`src/rtl/dmem_lsu_pkg.sv`:
```
// Shared definitions for the data-memory load/store unit: RV32 width codes,
// FSM state encoding and the funct3 legality helper.
package dmem_lsu_pkg;

  localparam logic [2:0] F3_B  = 3'b000;
  localparam logic [2:0] F3_H  = 3'b001;
  localparam logic [2:0] F3_W  = 3'b010;
  localparam logic [2:0] F3_BU = 3'b100;
  localparam logic [2:0] F3_HU = 3'b101;

  typedef enum logic [2:0] {
    S_IDLE     = 3'd0,
    S_RD_ISSUE = 3'd1,
    S_RD_WAIT  = 3'd2,
    S_WR_ISSUE = 3'd3,
    S_WR_HOLD  = 3'd4,
    S_WR_WAIT  = 3'd5
  } lsu_state_e;

  // Unsigned widths only make sense for loads; 011/110/111 are never legal.
  function automatic logic f3_illegal(input logic is_store, input logic [2:0] f3);
    logic bad;
    case (f3)
      F3_B, F3_H, F3_W: bad = 1'b0;
      F3_BU, F3_HU:     bad = is_store;
      default:          bad = 1'b1;
    endcase
    return bad;
  endfunction

endpackage

```
`src/rtl/dmem_lsu_align.sv`:
```
// Byte-lane steering between the 32-bit memory word and the CPU:
// extracts/extends load values and merges sub-word store data into a read word.
module dmem_lsu_align
  import dmem_lsu_pkg::*;
(
  input  logic [31:0] mem_word_i,
  input  logic [1:0]  off_i,
  input  logic [2:0]  funct3_i,
  input  logic [31:0] wdata_i,
  output logic [31:0] load_val_o,
  output logic [31:0] merged_o
);

  logic [7:0]  lane_b;
  logic [15:0] lane_h;

  // Select the addressed byte and half-word (little-endian lanes).
  always_comb begin
    case (off_i)
      2'd0:    lane_b = mem_word_i[7:0];
      2'd1:    lane_b = mem_word_i[15:8];
      2'd2:    lane_b = mem_word_i[23:16];
      default: lane_b = mem_word_i[31:24];
    endcase
    lane_h = off_i[1] ? mem_word_i[31:16] : mem_word_i[15:0];
  end

  // Sign- or zero-extend the selected lane according to the load width.
  always_comb begin
    case (funct3_i)
      F3_B:    load_val_o = {{24{lane_b[7]}}, lane_b};
      F3_BU:   load_val_o = {24'd0, lane_b};
      F3_H:    load_val_o = {{16{lane_h[15]}}, lane_h};
      F3_HU:   load_val_o = {16'd0, lane_h};
      default: load_val_o = mem_word_i;
    endcase
  end

  // Overlay store data onto the read word; full-word stores pass wdata unchanged.
  always_comb begin
    merged_o = mem_word_i;
    case (funct3_i)
      F3_B: begin
        case (off_i)
          2'd0:    merged_o[7:0]   = wdata_i[7:0];
          2'd1:    merged_o[15:8]  = wdata_i[7:0];
          2'd2:    merged_o[23:16] = wdata_i[7:0];
          default: merged_o[31:24] = wdata_i[7:0];
        endcase
      end
      F3_H: begin
        if (off_i[1]) merged_o[31:16] = wdata_i[15:0];
        else          merged_o[15:0]  = wdata_i[15:0];
      end
      default: merged_o = wdata_i;
    endcase
  end

endmodule

```
`src/rtl/dmem_lsu.sv`:
```
// Load/store unit driving data_mem's re/we strobe protocol. Sub-word stores
// are performed as read-modify-write because data_mem has no byte enables.
module dmem_lsu
  import dmem_lsu_pkg::*;
#(
  parameter int ADDRW = 8
) (
  input  logic        clk,
  input  logic        rst,
  input  logic        req_i,
  input  logic        is_store_i,
  input  logic [2:0]  funct3_i,
  input  logic [31:0] addr_i,
  input  logic [31:0] wdata_i,
  output logic        busy_o,
  output logic        done_o,
  output logic [31:0] rdata_o,
  output logic        err_o,
  output logic        mem_re_o,
  output logic        mem_we_o,
  output logic [31:0] mem_addr_o,
  output logic [31:0] mem_din_o,
  input  logic [31:0] mem_dout_i,
  input  logic        mem_valid_i
);

  lsu_state_e  state_q;
  logic        is_store_q;
  logic [2:0]  funct3_q;
  logic [1:0]  off_q;
  logic [31:0] wdata_q;
  logic [31:0] mem_addr_q;
  logic [31:0] mem_din_q;
  logic [31:0] rdata_q;
  logic        done_q;
  logic        err_q;

  logic        req_bad;
  logic [31:0] load_val;
  logic [31:0] merged;

  // Classify the incoming request: bad width code, misalignment or out-of-range address.
  always_comb begin
    req_bad = f3_illegal(is_store_i, funct3_i)
            | (((funct3_i == F3_H) || (funct3_i == F3_HU)) && addr_i[0])
            | ((funct3_i == F3_W) && (addr_i[1:0] != 2'b00))
            | ((addr_i >> ADDRW) != 32'd0);
  end

  dmem_lsu_align u_align (
    .mem_word_i (mem_dout_i),
    .off_i      (off_q),
    .funct3_i   (funct3_q),
    .wdata_i    (wdata_q),
    .load_val_o (load_val),
    .merged_o   (merged)
  );

  // Transaction sequencer with registered completion/result outputs.
  always_ff @(posedge clk or posedge rst) begin
    if (rst) begin
      state_q    <= S_IDLE;
      is_store_q <= 1'b0;
      funct3_q   <= 3'd0;
      off_q      <= 2'd0;
      wdata_q    <= 32'd0;
      mem_addr_q <= 32'd0;
      mem_din_q  <= 32'd0;
      rdata_q    <= 32'd0;
      done_q     <= 1'b0;
      err_q      <= 1'b0;
    end else begin
      done_q <= 1'b0;
      err_q  <= 1'b0;
      case (state_q)
        S_IDLE: begin
          if (req_i) begin
            is_store_q <= is_store_i;
            funct3_q   <= funct3_i;
            off_q      <= addr_i[1:0];
            wdata_q    <= wdata_i;
            if (req_bad) begin
              done_q <= 1'b1;
              err_q  <= 1'b1;
            end else begin
              mem_addr_q <= {addr_i[31:2], 2'b00};
              mem_din_q  <= wdata_i;
              if (is_store_i && (funct3_i == F3_W)) state_q <= S_WR_ISSUE;
              else                                  state_q <= S_RD_ISSUE;
            end
          end
        end
        S_RD_ISSUE: state_q <= S_RD_WAIT;
        S_RD_WAIT: begin
          if (mem_valid_i) begin
            if (is_store_q) begin
              mem_din_q <= merged;
              state_q   <= S_WR_ISSUE;
            end else begin
              rdata_q <= load_val;
              done_q  <= 1'b1;
              state_q <= S_IDLE;
            end
          end
        end
        S_WR_ISSUE: state_q <= S_WR_HOLD;
        // A third write-enable cycle would start a second write in data_mem.
        S_WR_HOLD:  state_q <= S_WR_WAIT;
        S_WR_WAIT: begin
          if (mem_valid_i) begin
            done_q  <= 1'b1;
            state_q <= S_IDLE;
          end
        end
        default: state_q <= S_IDLE;
      endcase
    end
  end

  // Memory strobes are decoded directly from the state register.
  always_comb begin
    mem_re_o = (state_q == S_RD_ISSUE);
    mem_we_o = (state_q == S_WR_ISSUE) || (state_q == S_WR_HOLD);
    busy_o   = (state_q != S_IDLE);
  end

  assign done_o     = done_q;
  assign err_o      = err_q;
  assign rdata_o    = rdata_q;
  assign mem_addr_o = mem_addr_q;
  assign mem_din_o  = mem_din_q;

endmodule

```
`config.mk`:
```
export PLATFORM = ihp-sg13g2
export DESIGN_NAME = dmem_lsu
export DESIGN_NICKNAME = d
export VERILOG_FILES = /design/src/rtl/dmem_lsu_pkg.sv /design/src/rtl/dmem_lsu_align.sv /design/src/rtl/dmem_lsu.sv
export SDC_FILE = /design/constraint.sdc
export NUM_CORES = 1
export LEC_CHECK = 0
export ABC_AREA = 1
export BUFFER_PORTS_ARGS = -buffer_cell sg13g2_buf_4
export CAP_MARGIN = 20
export CORE_UTILIZATION = 46
export DETAILED_ROUTE_END_ITERATION = 10
export MAX_ROUTING_LAYER = Metal4
export PLACE_DENSITY = 0.71
export SLEW_MARGIN = 0
export SYNTH_ARGS = -nofsm -noshare
export SYNTH_HDL_FRONTEND = slang
export SYNTH_SLANG_ARGS = --single-unit
```
`constraint.sdc`:
```
create_clock -name clk -period 3.95 [get_ports clk]
set_clock_uncertainty 0.1 [all_clocks]
set_input_delay 0.395 -clock clk [delete_from_list [all_inputs] [get_ports clk]]
set_output_delay 0.395 -clock clk [all_outputs]
set_load 0.02 [all_outputs]
```
==> results.yml, run 1 <==
layout:
  drive_gt1_share_pct: 23.5
  postLayoutCellArea_sq_um: 18200
  insertedDiodeCount: 0
  multi_input_area_sq_um: 5950
  syn_to_final_growth_pct: 32.3
  fillers: 1563
  area.sequential_sq_um: 6710
  layout.nets: 1321
drt:
  top_layer: "Metal4"
  drt_first_pass_iters: 5
  wl_metal2_um: 17600
  antenna_left: 0
  totalWireLength_um: 33900
  drcViolationCount: 0
  via_per_inst: 5.77
  drt_iter0_drc: 452
  dr_wl_metal3_um: 15400
  vias: 7063
  metal4WireLength_um: 937
  drt-wirelength-per-cell_um: 27.7
global_route:
  gr-total-overflow: 0
  grt_pass1_vias: 7470
  grtUsageTotal_pct: 14.5
  grt_pass1_wl_um: 51600
  grt_max_degree: 17
  grt_antenna_before_repair: 0
worst_setup_path:
  crit_family: "buffers and inverters"
  worst-path-buf-inv: 3
  crit_path_top_delay_cell: "dfrbpq_1"
  cp-start-kind: "flip-flop"
  cp_slowest_stage_delay_ps: 310
  worstPathCellList: "buf_1, nand2_2, nand2_2, o21ai_1, o21ai_1, nand2_2, o21ai_1, buf_1, buf_1, nor3_2, nor2_2"
  worst-setup-path-type: "reg2reg"
  required_ps: 4090
  arrival_ps: 2090
  cp_max_fo: 8
  end_kind: "flip-flop"
clocking:
  cts_hold_buf: 0
  root_buffer: "buf_8"
  cts_setup_buffers: 0
  clock-sinks: 137
  path_clk_slew_ps: 20
  cts_tree: "built"
  ctsHtreeMaxLevel: 5
  cts_max_path_buffers: 3
  cts_buffers: 49
  clk-insertion-delay-late_ps: 370
  cts-resized-gates: 0
synthesis:
  ys_seq_area_share_pct: 48.7
  synth_warnings: 1
  netlist_area_sq_um: 13800
  ys_ff_latch: 137
  avgSynthCellArea_sq_um: 14.7
  synth_ff_type: "dfrbpq_1"
  yosysUniqueCellTypes: 27
  synth_cells: 935
timing:
  post-route-min-period_ps: 1950
  finalSetupViolations: 0
  timing.fmax_mhz: 513
  rsz0062_at_grt: "no"
  fanout_violations: 1
  fin_setup_tns_ps: 0
  tightest_slew_ps: 349
  slew_headroom_pct: 86.1
  drv_slew: 0
  min_period_over_period_pct: 49.3
  finalHoldViolCount: 0
flow_run:
  maxCapViolations: 0
placement:
  portBuffers: 202
  gp_congestion: 0.726
  hpwl_um: 27700
  placed_cell_area_sq_um: 16700
pwr:
  cellPowerDensity_nw_per_um2: 218
  ir_drop_mv: 10.3
  power.leakage_nw: 834
floorplan:
  die_w_um: 208
  chipHeight_um: 208
  rows: 45
  initial_core_util_pct: 46.9
  taps: 0
  dieArea_sq_um: 43300
  core-area_sq_um: 29400
  io_pins: 205
worst_hold_path:
  min_path_type: "in2reg"
run_status:
  failed_checks: "max-fanout violations"
  outcome: "complete, but fails checks"
-- cells by family after synthesis --
group           Yosys count  synth area share [%]
simple gates            504                  29.9
flops                   137                  48.7
buf+inv                 133                  8.02
compound gates          126                  8.84
mux                      34                  4.48
other cells               1                0.0527
-- report_power, final --
part | internal (mW) | total, mW | switching (mW)
Sequential | 1.92 | 1.95 | 0.0303
Combinational | 0.142 | 0.319 | 0.177
Clock | 1.21 | 1.71 | 0.505
Total | 3.27 | 3.98 | 0.712
-- cells in the final DEF (no fill, tap or decap), drive strengths merged --
| cell type | instances |
|---|---|
| a21oi | 55 |
| a221oi | 8 |
| a22oi | 18 |
| and2 | 15 |
| buf | 337 |
| dfrbpq | 137 |
| inv | 84 |
| mux2 | 34 |
| nand2 | 227 |
| nand2b | 6 |
| nand3 | 75 |
| nand3b | 1 |
| nor2 | 111 |
| nor2b | 39 |
| nor3 | 29 |
| o21ai | 45 |
| or2 | 1 |
| tielo | 2 |
-- cells in the mapped netlist, types with 4 or more instances --
cell type | n | area (sq um)
nand2_1 | 220 | 1600
dfrbpq_1 | 137 | 6710
nor2_1 | 95 | 689
nand3_1 | 75 | 680
inv_1 | 71 | 386
a21oi_1 | 55 | 499
o21ai_1 | 45 | 408
nor2b_1 | 39 | 354
mux2_1 | 34 | 617
buf_2 | 25 | 227
buf_1 | 23 | 167
nor3_1 | 19 | 172
a22oi_1 | 18 | 195
nor2_2 | 16 | 174
and2_1 | 15 | 136
nor3_2 | 10 | 163
a221oi_1 | 8 | 116
nand2_2 | 7 | 76.2
nand2b_1 | 6 | 54.4
buf_8 | 4 | 94.3
-- metal layers --
layer | track usage [%] | vias up
Metal5 | - | -
Metal1 | - | 3725
Metal4 | 0.0820 | 0
Metal2 | 25.4 | 3181
Metal3 | 17.2 | 157
-- layout make-up --
cell class | count | area share, %
multi-input combinational | 664 | 32.7
sequential | 137 | 36.8
inverter | 75 | 2.40
clock buffer | 49 | 8.25
timing repair buffer | 288 | 19.5
tie | 2 | 0.0796
clock inverter | 9 | 0.269
-- sequential cells by signal, summed over array words and instances (netlist names), 2 cells and up --
name and flops:
rdata_o 32, funct3_q 3, mem_din_o 32, off_q 2, wdata_q 32, state_q 3
mem_addr_o 30
-- worst paths after layout --
| path | start | to | slack [ps] | depth (start not counted) |
|---|---|---|---|---|
| worst max-delay path | off_q[1]$_DFFE_PP0P_ | rdata_o[22]$_DFFE_PP0P_ | 2000 | 11 |
| worst min-delay path | addr_i[1] | off_q[1]$_DFFE_PP0P_ | 100 | 3 |
| worst max register to register | off_q[1]$_DFFE_PP0P_ | rdata_o[22]$_DFFE_PP0P_ | 2000 | 11 |
| worst min register to register | mem_addr_o[18]$_DFFE_PP0P_ | mem_addr_o[18]$_DFFE_PP0P_ | 170 | 1 |
| max in group asynchronous | rst | mem_addr_o[7]$_DFFE_PP0P_ | 2700 | 5 |
| min in group asynchronous | rst | wdata_q[26]$_DFFE_PP0P_ | 270 | 2 |
-- worst min-delay path: stages --
cell and delay, ps:
buf_4 60, nand2_1 40, o21ai_1 40
-- stage by stage --
stage,cells,utilization [%],hold slack (ps),setup slack [ps],total power [mW]
2_1_floorplan,936,-,197,908,2.16
4_1_cts,1224,62.0,85.3,2050,3.99
5_1_grt,1224,62.0,72.4,1910,4.10
6_report,1224,62.0,104,2000,3.98
3_5_place_dp,1166,56.7,170,1940,2.28
3_3_place_gp,1166,56.7,168,1980,2.28
(Power assumes the default switching activity.)
==> inputs of run 2 (changes only) <==
==> constraint.sdc (replaced) <==
create_clock -name clk -period 1.8 [get_ports clk]
set_clock_uncertainty 0.1 [all_clocks]
set_input_delay 0.18 -clock clk [delete_from_list [all_inputs] [get_ports clk]]
set_output_delay 0.18 -clock clk [all_outputs]
set_load 0.02 [all_outputs]
==> run 2 against run 1 <==
  * The flow still finishes with violations (max-fanout violations)
  * Flip-flop and latch count is the same
  * Wire length grew 5.1%
  * Fmax is 18% higher
  * Clock power up 120%
  * Final cell count up 6.7%
  * Count of clock-buffer cells in the layout unchanged
  * Sequential share of layout area is 2.2 points lower
  * Core utilization is 4.0 points higher
  * Via count rose by 3.9%
  * Design area up 6.4%
  * Critical path depth decreased by 2
  * Register-to-register slack worse by 1900 ps
  * Largest cell class unchanged
  * Largest power group unchanged
  * Highest routed layer unchanged
==> results.yml, run 2 (synthesis gave the netlist of run 1 again) <==
run_status:
  outcome: "complete, but fails checks"
  failed_checks: "max-fanout violations"
pwr:
  share_comb_of_total_power_pct: 9.0
  ir_drop_mv: 25.6
  clock_power_share_pct: 42.6
  cellPowerDensity_nw_per_um2: 456
  power.leakage_nw: 783
  seqPwrFrac_pct: 48.4
  p_switching_mw: 1.60
  power.total_mw: 8.85
  p_int_mw: 7.25
  switching_share_pct: 18.1
placement:
  hpwl_um: 28300
  gp_congestion: 0.735
  placed_cell_area_sq_um: 16900
  portBuffers: 202
timing:
  finalSetupViolations: 0
  tightest_slew_ps: 442
  fin_hold_ws_ps: 13.4
  rsz0062_at_grt: "no"
  finalHoldViolCount: 0
  min_period_over_period_pct: 91.6
  fin_setup_tns_ps: 0
  slew_headroom_pct: 82.4
  drv_slew: 0
  fanout_violations: 1
  timing.fmax_mhz: 606
  post-route-min-period_ps: 1650
layout:
  final_common_cell: "nand2_1"
  insertedDiodeCount: 0
  syn_to_final_growth_pct: 40.8
  fillers: 1472
  layout.nets: 1403
  most-common-layout-cells: "nand2_1 (220), buf_4 (204), dfrbpq_1 (137)"
  postLayoutCellArea_sq_um: 19400
  drive_gt1_share_pct: 23.1
clocking:
  cts_tree: "built"
  cts_max_path_buffers: 3
  path_clk_slew_ps: 20
  clock-sinks: 137
  clk-insertion-delay-late_ps: 370
  cts_setup_buffers: 0
  cts_buffers: 49
  root_buffer: "buf_8"
  ctsHtreeMaxLevel: 5
global_route:
  gr-total-overflow: 0
  grt_antenna_before_repair: 0
  grt_pass1_vias: 7756
  grt_max_degree: 17
  grt_pass1_wl_um: 53900
  grtUsageTotal_pct: 15.2
floorplan:
  core-area_sq_um: 29400
  io_pins: 205
  rows: 45
  chipHeight_um: 208
  taps: 0
  dieArea_sq_um: 43300
  die_w_um: 208
  initial_core_util_pct: 46.9
drt:
  drt_iter0_drc: 433
  wl_metal2_um: 18700
  totalWireLength_um: 35700
  vias: 7339
  drt-wirelength-per-cell_um: 27.3
  via_per_inst: 5.62
  drt_first_pass_iters: 4
  drcViolationCount: 0
  metal4WireLength_um: 1050
  dr_wl_metal3_um: 15900
  antenna_left: 0
worst_setup_path:
  end_kind: "flip-flop"
  startpoint: "off_q[0]$_DFFE_PP0P_"
  cp_max_fo: 8
  worst-setup-path-type: "reg2reg"
  required_ps: 1950
  worstReg2RegStart: "off_q[0]$_DFFE_PP0P_"
  arrival_ps: 1800
  cp-start-kind: "flip-flop"
worst_hold_path:
  hold_start: "mem_dout_i[14]"
  min_path_type: "in2reg"
flow_run:
  maxCapViolations: 0
==> run 2: worst paths after layout <==
path                                              end  slack (ps)  cells after the start
max in group asynchronous      wdata_q[0]$_DFFE_PP0P_        1030                      4
hold / removal                rdata_o[14]$_DFFE_PP0P_          10                      3
setup reg to reg              rdata_o[19]$_DFFE_PP0P_         150                      9
setup / recovery              rdata_o[19]$_DFFE_PP0P_         150                      9
hold reg to reg            mem_addr_o[15]$_DFFE_PP0P_         170                      1
min in group asynchronous     wdata_q[10]$_DFFE_PP0P_         180                      3
==> run 2: per-stage QoR <==
step           cells  utilization [%]  worst slack (ps)
3_3_place_gp    1191             57.6               189
6_report        1306             66.0               151
5_1_grt         1306             66.0              1.75
4_1_cts         1305             65.9               161
3_5_place_dp    1192             57.6               147
2_1_floorplan    936                -               116
==> run 2: cell type report <==
class                           instances  area, sq um  area share, %
Inverter                               75          439           2.26
Clock buffer                           49         1500           7.75
Clock inverter                          9         49.0          0.253
Multi-Input combinational cell        664         5950           30.7
Sequential cell                       137         6710           34.6
Tie cell                                2         14.5         0.0748
Timing Repair Buffer                  370         4720           24.3
==> run 2: power by group through the flow <==
stage | Combinational (mW) | Clock (mW) | Sequential, mW
after floorplan | 0.409 | 0 | 4.31
after global placement | 0.702 | 0 | 4.31
after detailed placement | 0.708 | 0 | 4.31
after CTS | 0.790 | 3.79 | 4.28
after global routing | 0.864 | 3.95 | 4.29
final | 0.794 | 3.77 | 4.28
==> run 2: routing by layer <==
metal   share of wire [%]  global-route usage (%)  up-vias
Metal1                  -                       -     3874
Metal2                 52                    26.9     3310
Metal3                 45                    17.8      155
Metal4                2.9                   0.328        0
Metal5                  0                       -        -
==> run 2: worst max-delay path: stages (launching register included) <==
cell      delay, ps
dfrbpq_1        320
nand2_2         180
nand2_2         130
o21ai_1          70
o21ai_1          90
nand2_2          90
o21ai_1         200
buf_4           260
nor3_2           50
nor2_2           40
==> run 2: what timing repair did <==
| item | CTS | global route |
|---|---|---|
| gates resized for setup | 0 | 1 |
| hold endpoints to repair | 86 | 1 |
| setup endpoints to repair | 0 | 1 |
| hold buffers | 55 | 1 |
